$ cat src/rtl/load_store_unit.sv
// RV32I load/store unit for a word-only data memory: range/alignment checks, load extension and
// read-modify-write for SB/SH. Optional macro LSU_FAST_LOAD_EN completes legal loads from IDLE.
module load_store_unit #(
    parameter int unsigned MEM_WORDS = 33
) (
    input  logic        i_clk,
    input  logic        i_rst_n,
    input  logic        i_req,
    input  logic        i_wr,
    input  logic [2:0]  i_funct3,
    input  logic [31:0] i_addr,
    input  logic [31:0] i_wdata,
    output logic        o_busy,
    output logic        o_done,
    output logic        o_err,
    output logic [31:0] o_rdata,
    output logic        o_mem_we,
    output logic [31:0] o_mem_a,
    output logic [31:0] o_mem_wd,
    input  logic [31:0] i_mem_rd
);

    typedef enum logic [2:0] {
        S_IDLE   = 3'd0,
        S_LOAD   = 3'd1,
        S_RMW_RD = 3'd2,
        S_WRITE  = 3'd3,
        S_RESP   = 3'd4
    } state_t;

    state_t      r_state;
    logic [2:0]  r_funct3;
    logic [1:0]  r_lo;
    logic [31:0] r_wdata;
    logic        r_busy;
    logic        r_done;
    logic        r_err;
    logic [31:0] r_rdata;
    logic [31:0] r_mem_a;
    logic [31:0] r_mem_wd;

    logic        w_req_err;
    logic [31:0] w_word_a;

    function automatic logic f_req_err(input logic wr, input logic [2:0] f3, input logic [31:0] addr);
        logic legal;
        logic misal;
        logic oor;
        case (f3)
            3'b000, 3'b001, 3'b010: legal = 1'b1;
            3'b100, 3'b101:         legal = !wr;
            default:                legal = 1'b0;
        endcase
        misal = ((f3[1:0] == 2'b01) && addr[0]) || ((f3[1:0] == 2'b10) && (addr[1:0] != 2'b00));
        oor   = ({2'b00, addr[31:2]} >= MEM_WORDS);
        return !legal || misal || oor;
    endfunction

    function automatic logic [31:0] f_load_ext(input logic [2:0] f3, input logic [1:0] lo, input logic [31:0] word);
        logic [7:0]  b;
        logic [15:0] h;
        b = word[{lo, 3'b000} +: 8];
        h = lo[1] ? word[31:16] : word[15:0];
        case (f3)
            3'b000:  return {{24{b[7]}}, b};
            3'b001:  return {{16{h[15]}}, h};
            3'b100:  return {24'd0, b};
            3'b101:  return {16'd0, h};
            default: return word;
        endcase
    endfunction

    // Only the addressed lane of the old word is replaced; the rest is written back unchanged.
    function automatic logic [31:0] f_merge(input logic [2:0] f3, input logic [1:0] lo,
                                            input logic [31:0] old, input logic [31:0] wd);
        logic [31:0] m;
        m = old;
        case (f3[1:0])
            2'b00: m[{lo, 3'b000} +: 8] = wd[7:0];
            2'b01: begin
                if (lo[1]) m[31:16] = wd[15:0];
                else       m[15:0]  = wd[15:0];
            end
            default: m = wd;
        endcase
        return m;
    endfunction

    assign w_req_err = f_req_err(i_wr, i_funct3, i_addr);
    assign w_word_a  = {i_addr[31:2], 2'b00};

    assign o_busy   = r_busy;
    assign o_done   = r_done;
    assign o_err    = r_err;
    assign o_rdata  = r_rdata;
    assign o_mem_wd = r_mem_wd;
    // Reset asserted during WRITE must suppress the memory write in that same cycle.
    assign o_mem_we = (r_state == S_WRITE) && i_rst_n;
`ifdef LSU_FAST_LOAD_EN
    assign o_mem_a  = (r_state == S_IDLE) ? w_word_a : r_mem_a;
`else
    assign o_mem_a  = r_mem_a;
`endif

    // Request FSM with registered status, data and memory-side outputs.
    always_ff @(posedge i_clk) begin
        if (!i_rst_n) begin
            r_state  <= S_IDLE;
            r_funct3 <= 3'd0;
            r_lo     <= 2'd0;
            r_wdata  <= 32'd0;
            r_busy   <= 1'b0;
            r_done   <= 1'b0;
            r_err    <= 1'b0;
            r_rdata  <= 32'd0;
            r_mem_a  <= 32'd0;
            r_mem_wd <= 32'd0;
        end else begin
            case (r_state)
                S_IDLE: begin
                    r_done <= 1'b0;
                    r_err  <= 1'b0;
                    if (i_req) begin
                        r_funct3 <= i_funct3;
                        r_lo     <= i_addr[1:0];
                        r_wdata  <= i_wdata;
                        r_busy   <= 1'b1;
                        if (w_req_err) begin
                            r_state <= S_RESP;
                            r_done  <= 1'b1;
                            r_err   <= 1'b1;
                        end else if (!i_wr) begin
                            r_mem_a <= w_word_a;
`ifdef LSU_FAST_LOAD_EN
                            r_rdata <= f_load_ext(i_funct3, i_addr[1:0], i_mem_rd);
                            r_state <= S_RESP;
                            r_done  <= 1'b1;
`else
                            r_state <= S_LOAD;
`endif
                        end else if (i_funct3[1:0] == 2'b10) begin
                            r_mem_a  <= w_word_a;
                            r_mem_wd <= i_wdata;
                            r_state  <= S_WRITE;
                        end else begin
                            r_mem_a <= w_word_a;
                            r_state <= S_RMW_RD;
                        end
                    end else begin
                        r_busy <= 1'b0;
                    end
                end
                S_LOAD: begin
                    r_rdata <= f_load_ext(r_funct3, r_lo, i_mem_rd);
                    r_state <= S_RESP;
                    r_done  <= 1'b1;
                end
                S_RMW_RD: begin
                    r_mem_wd <= f_merge(r_funct3, r_lo, i_mem_rd, r_wdata);
                    r_state  <= S_WRITE;
                end
                S_WRITE: begin
                    r_state <= S_RESP;
                    r_done  <= 1'b1;
                end
                S_RESP: begin
                    r_state <= S_IDLE;
                    r_busy  <= 1'b0;
                    r_done  <= 1'b0;
                    r_err   <= 1'b0;
                end
                default: begin
                    r_state <= S_IDLE;
                    r_busy  <= 1'b0;
                    r_done  <= 1'b0;
                    r_err   <= 1'b0;
                end
            endcase
        end
    end

endmodule

$ cat config.mk
export PLATFORM = asap7
export DESIGN_NAME = load_store_unit
export DESIGN_NICKNAME = d
export VERILOG_FILES = /design/src/rtl/load_store_unit.sv
export SDC_FILE = /design/constraint.sdc
export NUM_CORES = 1
export LEC_CHECK = 0
export ABC_AREA = 1
export BUFFER_PORTS_ARGS = -buffer_cell BUFx4_ASAP7_75t_R
export CAP_MARGIN = 20
export CORE_ASPECT_RATIO = 0.5
export CORE_MARGIN = 1
export CORE_UTILIZATION = 44
export CORNER = BC
export CTS_CLUSTER_SIZE = 30
export DETAILED_ROUTE_END_ITERATION = 10
export PLACE_DENSITY = 0.72
export SYNTH_ARGS = -nofsm -noshare
export SYNTH_HDL_FRONTEND = slang
export SYNTH_SLANG_ARGS = --single-unit
$ cat constraint.sdc
# times in ps, capacitances in fF
create_clock -name i_clk -period 260 [get_ports i_clk]
set_clock_uncertainty 20 [all_clocks]
set_input_delay 52 -clock i_clk [delete_from_list [all_inputs] [get_ports i_clk]]
set_output_delay 52 -clock i_clk [all_outputs]
set_load 2 [all_outputs]
After elaboration in Yosys (flattened, before gate mapping) --
Index checks and enable logic that the tools add are counted.
Storage, ports and cells: memory bits (read-only) 0, latch bits 0, word-level logic and storage cells 77, memories 0, bits in registers 137, bits in writable memories 0
Operators by class: reductions and logical operators 21, add/sub/neg operators 1, equal/unequal tests 17, div/mod/pow operators 0, order comparisons 1, shifts and indexed selects 3, bitwise logic cells 1, $mul 0, mux-type cells 23
Operator list (count):
- 2-to-1 mux 32 bit | 4
- one-hot mux 32 bit (2 select lines) | 2
- one-hot mux 32 bit (4 select lines) | 1
- 2-to-1 mux 16 bit | 3
- bitwise mux 32 bit | 1
- variable shift 8 x 7 -> 32 bit, first input constant | 1
- indexed part select 32 x 6 -> 8 bit | 1
- indexed part select 8 x 7 -> 32 bit | 1
- >= comparator 30 x 6 -> 1 bit, second input constant | 1
- equality test 3 bit, second input constant | 4
- equality test 3 x 1 -> 1 bit, second input constant | 3
- equality test 3 x 2 -> 1 bit, second input constant | 3
- zero test 3 bit | 3
- one-hot mux 3 bit (3 select lines) | 1
- inequality test 2 bit, second input constant | 4
- negation 5 -> 7 bit | 1
- 2-to-1 mux 3 bit | 2
- one-hot mux 1 bit (2 select lines) | 3
- OR reduction 3 bit | 2
- AND reduction 5 bit | 1
- equality test 2 x 1 -> 1 bit, second input constant | 2
- 2-to-1 mux 1 bit | 4
- nonzero test 2 bit | 2
- OR reduction 2 bit | 2
- 10 further kinds | 15

Depth between registers and ports, before layout --
Gate-level depths: netlist of run 1.
depth in word-level cells 9, mapped depth 10, mapped depth without buffers 10

Worst setup path before layout of run 1 --
OpenSTA, ideal clock, no wires.
path type input to register, start point in i_funct3[0], end point reg r_mem_a[28], in the netlist o_mem_a[28], data arrival time 193.8 ps, setup time 15.3 ps, path buffers 1, setup slack 30.8 ps, stages on the path 10, path through INVx1 > AOI21x1 > NOR2x1 > NAND2x1 > NOR2x1 > NAND2x1 > NOR2x1 > INVx2 > BUFx3 > AND3x1
On the way: cells in the longest elaborated chain, start to end 8, elaborated cells between the ends (all ways) 18, classes of those cells 6 x eq/ne; 1 x mux; 1 x bitwise; 10 x reduce/logical
Ends and longest elaborated chain:
- start, declared | line 10 | input logic [2:0] i_funct3,
- equality test 3 x 1 -> 1 bit (tied with other cells) | line 49 | case (f3)
- OR reduction 3 bit or OR reduction 2 bit (tied branches) | line 49
- one-hot mux 1 bit (2 select lines) | line 49
- zero test 1 bit | line 56 | return !legal || misal || oor;
- logical OR 1 bit (*) (2 in series) | line 56
- inverter 1 bit (no source line) (*)
- AND reduction 3 bit (no source line) (*)
- end signal, assigned | line 133 | r_mem_a <= w_word_a;
- end signal, assigned | line 142 | r_mem_a <= w_word_a;
- end signal, assigned | line 146 | r_mem_a <= w_word_a;
- end, declared | line 39 | logic [31:0] r_mem_a;
Every way passes the cells marked *; elsewhere a longest branch is shown, timed or not. A chain may end at the register's enable or synchronous reset.

Final worst setup path of run 1 --
start point reg r_state[1], end point out o_mem_we
On the way: cells in the longest elaborated chain, start to end 2
Ends and longest elaborated chain:
- start, declared | line 31 | state_t r_state;
- start signal, assigned | line 108 | r_state <= S_IDLE;
- start signal, assigned | line 129 | r_state <= S_RESP;
- start signal, assigned | line 139 | r_state <= S_LOAD;
- equality test 3 x 2 -> 1 bit | line 98 | assign o_mem_we = (r_state == S_WRITE) && i_rst_n;
- logical AND 1 bit | line 98
- end, declared | line 17 | output logic o_mem_we,
Every way passes these cells.

==> metrics, run 1 <==
Non-Filler Instances between 1000 and 1500; GRT Resource Usage Total a little under an eighth; via density per instance between 7 and 8; Routed Wire Length around 3100 um; Final Max Tran Viols 0; routability cong. a little over 0.6; Worst R2R Setup Slack 17 ps; IO buf count 200; Final setup violation count 0; die boundary height roughly 13 um; first-pass GRT wire length 4660 um; antenna fix cells 0; VDD IR max ~6700 uV; max_cap viols 0; average cell area after synthesis ~0.12 um2; Core Area 258 um2; drt initial violations between 150 and 200; unique cell type count in the Yosys netlist 28; setup TNS 0 ps; Fmax roughly 3.9 GHz; clk root buf BUFx8; Chip Width ~25 um; clock sink total ~140; Core Rows 42; share of post-route cells with drive strength above 1 between 30% and 40%; post-layout min period 254 ps; status finished, final reports clean; pin count of the biggest net entering global routing 65; H-tree depth 4; Crit-path slowest cell DFFHQNx1; Area growth syn-to-layout 29.0%; Worst-Skew Late Latency 60 ps; Avg WL per Cell 2.41 um; Synth Flop Type DFFHQNx1; crit path DAT around 180 ps; largest fanout on the critical path 12; Rel. slew slack between 60% and 70%; Clock Tree Buf Depth 2; post-CTS setup buffers 0; pwr dens ~17000 mW/mm2; fin crit share between 90% and 100%; Post-Synthesis Cell Area ~110 um2; RSZ-0062 raised after global routing false; area leader, netlist DFFHQNx1; CP cell instances INVx2 -> BUFx3 -> AND3x1 -> BUFx4; Worst Hold Depth 3; Clk pin slew, worst setup/hold paths approximately 9.7 ps; Worst Hold Class in2reg; Worst path depth 4; Worst R2R End o_mem_a[3]; nature of the critical path endpoint output port; reg2reg path depth 8; Initial Util around 44%; CTS tree done; Req. time, crit path 188 ps; flops & latches, synth approximately 140; Worst setup SP type flip-flop; Remaining DRCs 0; CTS buffer count 17; most common cell in the netlist INVx1; Synthesis Warnings 1; GRT overflow 0; DRT Pass-1 Iters 4; LEAKAGE around 100 nW; Top delay family on crit path buffers and inverters; Hold Violations, Final 0; Post-synth ARST share 0%; share of the yosys chip area belonging to registers roughly a third; Critical path origin r_state[1]; CP max stage delay between 40 and 50 ps; post-CTS sizing 0; most common library cells after synthesis 167 x INVx1, 137 x DFFHQNx1, 98 x OA21x2, 84 x AO21x1, 83 x NAND2x1; Routed Antenna Nets 0; most area-consuming cells after synthesis DFFHQNx1 35%, OA21x2 8.7%, AOI21x1 7.8%; worst path bufs/invs 3; Reg-to-Reg Start r_state[2]; DIE AREA about 330 um2; worst setup path class reg2out; final net count about 1300; Vias around 9500; Yosys top cell area share about a third; Worst Setup EP o_mem_we; vias in the first global route 8922; Cells after Synth between 900 and 1000; dpl cells approximately 1200; number of top-level pins roughly 200; Worst Tran Pin Value between 100 and 150 ps; Final HPWL DP between 2000 and 2500 um
[area by class of cell]
cell class	instances	area, um2
Fill cell	1356	110
Multi-Input combinational cell	585	61.8
Sequential cell	137	39.9
Timing Repair Buffer	280	27.6
Clock buffer	27	8.27
Inverter	173	7.68
Tap cell	84	2.45
Clock inverter	4	0.335
Tie cell	2	0.0875
[state kept, by name, summed over array words and instances (netlist names)]
signal,cells
o_busy,1
r_lo,2
r_state,3
o_rdata,32
o_mem_a,30
r_wdata,32
o_done,1
o_err,1
r_funct3,3
o_mem_wd,32
[worst min-delay path by stage]
stage	start	end	slack, ps
6_report	i_mem_rd[31]	o_rdata[31]	2
5_1_grt	i_mem_rd[31]	o_rdata[31]	0.4
4_1_cts	i_mem_rd[27]	o_rdata[27]	0.003
3_5_place_dp	o_mem_a[4]	o_mem_a[4]	16
3_3_place_gp	o_mem_a[4]	o_mem_a[4]	16
2_1_floorplan	o_mem_a[4]	o_mem_a[4]	15
[layout by cell type, fill, tap and decap left out, types with 2 or more instances in the layout]
cell	instances
BUFx4	200
INVx1	166
DFFHQNx1	137
OA21x2	98
AO21x1	84
NAND2x1	83
AOI21x1	77
NOR2x1	65
OAI21x1	56
BUFx2	46
AND3x1	34
BUFx3	26
AOI22x1	24
AOI221x1	16
BUFx16f	16
AO22x1	11
OAI22x1	10
AND2x2	8
AO221x1	8
BUFx6f	8
INVx2	6
BUFx24	6
INVx3	4
NAND3x1	3
OR2x2	2
OA211x2	2
TIELOx1	2
BUFx12	2
BUFx4f	2
[worst reg2reg max path, stage delays in order, from the launching register on]
cell and delay (ps):
DFFHQNx1 47, AND2x2 33, AND3x1 19, INVx1 27, NOR2x1 27, INVx2 14, BUFx3 21, OAI21x1 11
AOI21x1 13
[through the flow]
step                util (%)  hold WS, ps  worst slack [ps]  power, mW  area, um2
finish                  57.3         2.14              6.31       2.52        148
global route            57.3        0.420             0.224       2.56        148
CTS                     57.2      0.00320              4.26       2.52        148
detailed placement      52.7         16.4              9.10       1.20        136
global placement        52.7         16.2              10.2       1.20        136
floorplan                  -         15.1              30.8       1.10        115
[repair_timing]
action                                 4_1_cts  5_1_grt
hold buffers                                41        4
endpoints found under the hold margin       42        4
setup endpoints to repair                    0        0
[kinds of logic after synthesis]
kind of cell / after synthesis / share of synthesized area, %
DFF: 137 / 34.8
other: 1 / 0.0381
and+or+nand+nor: 198 / 15.4
AOI/OAI and AO/OA: 387 / 38.4
buffers and inverters: 243 / 11.3
[metal layers]
layer	routed length (um)	GRT usage, %	share of wire, %	vias up
M1	-	-	-	3642
M3	1430	21.7	46	734
M5	159	3.87	5.1	0
M4	439	5.78	14	190
M7	0	0	0	-
M2	1090	24.0	35	4967
M6	0	0	0	0
[where the power goes]
part           internal [mW]  switching (mW)
combinational          0.165           0.200
sequential             0.819          0.0169
clock                  0.926           0.394
Note: power is estimated with default switching activity, not from simulation.
==> inputs of run 2 (changes only) <==
Settings changed: CTS_BUF_LIST from default to BUFx8_ASAP7_75t_R, CTS_CLUSTER_SIZE 30 to 20.
==> run 2 against run 1 <==
Fmax grew 3.8%. Sequential share of layout area up 1.4 points. Worst hold slack got worse by 0.60 ps. Setup slack improved by 9.3 ps. Non-clock buffer count is 38 lower. First-iteration DRC count is 8.3% lower. Largest power group is now sequential cells. Via count fell by 2.7%. Core utilization is 2.8 points lower. Wire length down 1.3%. Design area fell by 4.8%.
==> metrics, run 2 (synthesis gave the netlist of run 1 again) <==
die boundary height 13.4 um (unchanged); fin crit share 94.0% (-3.6 points); Rel. slew slack 67.5% (+1.0 points); crit path setup slack, layout 15.6 ps (+9.27 ps); combinational share of power 18.8% (+4.3 points); worst setup path class reg2out; vias in the first global route 8666 (-2.9%); Chip Width 24.8 um (unchanged); crit path DAT 172 ps (-9 ps); RSZ-0062 raised after global routing false; number of top-level pins 203 (unchanged); Initial Util 44.4% (unchanged); Clk pin slew, worst setup/hold paths 14 ps (+4 ps); first-pass GRT wire length 4580 um (-1.8%); drt initial violations 176 (-8.3%); VDD IR max 5520 uV (-18%); Core Area 258 um2 (unchanged); Clock Tree Buf Depth 2 (unchanged); final net count 1261 (-2.9%); CP max stage delay 48 ps (about the same); Avg WL per Cell 2.45 um (+1.7%); H-tree depth 4 (unchanged); Final HPWL DP 2430 um (unchanged); share of post-route cells with drive strength above 1 33.5% (-2.2 points); LEAKAGE 91.9 nW (-6.8%); worst path bufs/invs 3 (unchanged); Internal Power 1.32 mW (-31%); Vias 9279 (-2.7%); Req. time, crit path 188 ps (about the same); CP cell instances INVx2 -> BUFx3 -> AND3x1 -> BUFx4; post-layout min period 244 ps (-9.27 ps); sequential fraction of design power 44.6% (+11 points); Area growth syn-to-layout 22.8%; Placement Setup Slack 9.10 ps (unchanged); M4 WL post-DR 433 um (-1.4%); Final setup violation count 0 (unchanged); setup TNS 0 ps (unchanged); Worst Hold Class in2reg; Worst Tran Pin Value 104 ps (-3.25 ps); routability cong. 0.604 (unchanged); Routed Antenna Nets 0 (unchanged); DRT Pass-1 Iters 4 (unchanged); Hold Violations, Final 0 (unchanged); P_sw 545 uW (-11%); Fmax 4.09 GHz (+3.8%); clk root buf BUFx8; nature of the critical path endpoint output port; largest fanout on the critical path 12 (unchanged); Worst-Skew Late Latency 51 ps (-9 ps); commonest cells after routing, fill and taps aside 200 x BUFx4, 167 x INVx1, 137 x DFFHQNx1; max_cap viols 0 (unchanged); Worst setup SP type flip-flop; via density per instance 7.40 (+0.29%); antenna fix cells 0 (unchanged); status finished, final reports clean; Routed Wire Length 3070 um (-1.3%); Routed M2 length 1080 um (-0.74%); most common cell after layout, fill and taps aside BUFx4; Sw Ratio 29.2% (+4.9 points); Total Power 1.87 mW (-26%); power share of the clock group 36.6% (-16 points); Crit-path slowest cell DFFHQNx1; Top delay family on crit path buffers and inverters; Final Max Tran Viols 0 (unchanged); clock sink total 137 (unchanged); GRT Resource Usage Total 11.1% (-0.21 points); Remaining DRCs 0 (unchanged); worst hold slack 1.54 ps (-0.597 ps); GRT overflow 0 (unchanged); final instance area 141 um2 (-4.8%); post-CTS setup buffers 0 (unchanged); CTS buffer count 17 (unchanged); IO buf count 200 (unchanged); Core Rows 42 (unchanged); pwr dens 13300 mW/mm2 (-22%); DIE AREA 334 um2 (unchanged); pin count of the biggest net entering global routing 65 (unchanged); DR WL M3 1390 um (-2.3%); CTS tree done; Layout fillers 1387 (+2.3%); DP Area 136 um2 (unchanged)
## run 2: worst reg2reg max path, stage delays in order, from the launching register on
cell,delay [ps]
DFFHQNx1,48
INVx2,10
AND3x1,26
INVx2,10
AO22x1,29
BUFx24,25
OAI21x1,58
AOI21x1,11
## run 2: repair_timing
action | in CTS | in global routing
endpoints found under the hold margin | 0 | 7
gates resized for setup | 0 | 0
hold buffers | 0 | 7
## run 2: layout make-up
class	count	area, um2	share of cell area, %
Tie cell	2	0.0875	0.0620
Clock inverter	12	0.933	0.662
Timing Repair Buffer	242	24.8	17.6
Tap cell	84	2.45	1.74
Multi-Input combinational cell	585	61.8	43.8
Clock buffer	19	3.32	2.36
Inverter	173	7.68	5.45
Sequential cell	137	39.9	28.3
## run 2: metal layers
layer | GRT usage [%] | share of wire (%) | vias to the layer above
M6 | 0 | 0 | 0
M1 | - | - | 3566
M5 | 3.89 | 5.4 | 0
M7 | 0 | 0 | -
M4 | 6.06 | 14 | 194
M2 | 23.5 | 35 | 4814
M3 | 20.9 | 45 | 705
## run 2: worst paths after layout
kind / start / endpoint / slack, ps / cells past startpoint
setup / recovery: r_state[1] / o_mem_we / 16 / 4
setup reg to reg: r_state[1] / o_mem_wd[15] / 16 / 7
hold / removal: i_addr[7] / o_mem_a[7] / 2 / 3
hold reg to reg: o_mem_a[4] / o_mem_a[4] / 16 / 1
## run 2: per-stage QoR
stage | cells | utilization [%]
4_1_cts | 1247 | 54.4
3_3_place_gp | 1216 | 52.7
3_5_place_dp | 1216 | 52.7
6_report | 1254 | 54.6
5_1_grt | 1254 | 54.6
2_1_floorplan | 967 | -
## run 2: power groups by stage
stage	Sequential [mW]	Combinational [mW]	Clock, mW
floorplan	0.856	0.244	0
global placement	0.857	0.345	0
detailed placement	0.857	0.346	0
CTS	0.833	0.347	0.687
global route	0.833	0.363	0.711
finish	0.833	0.352	0.684
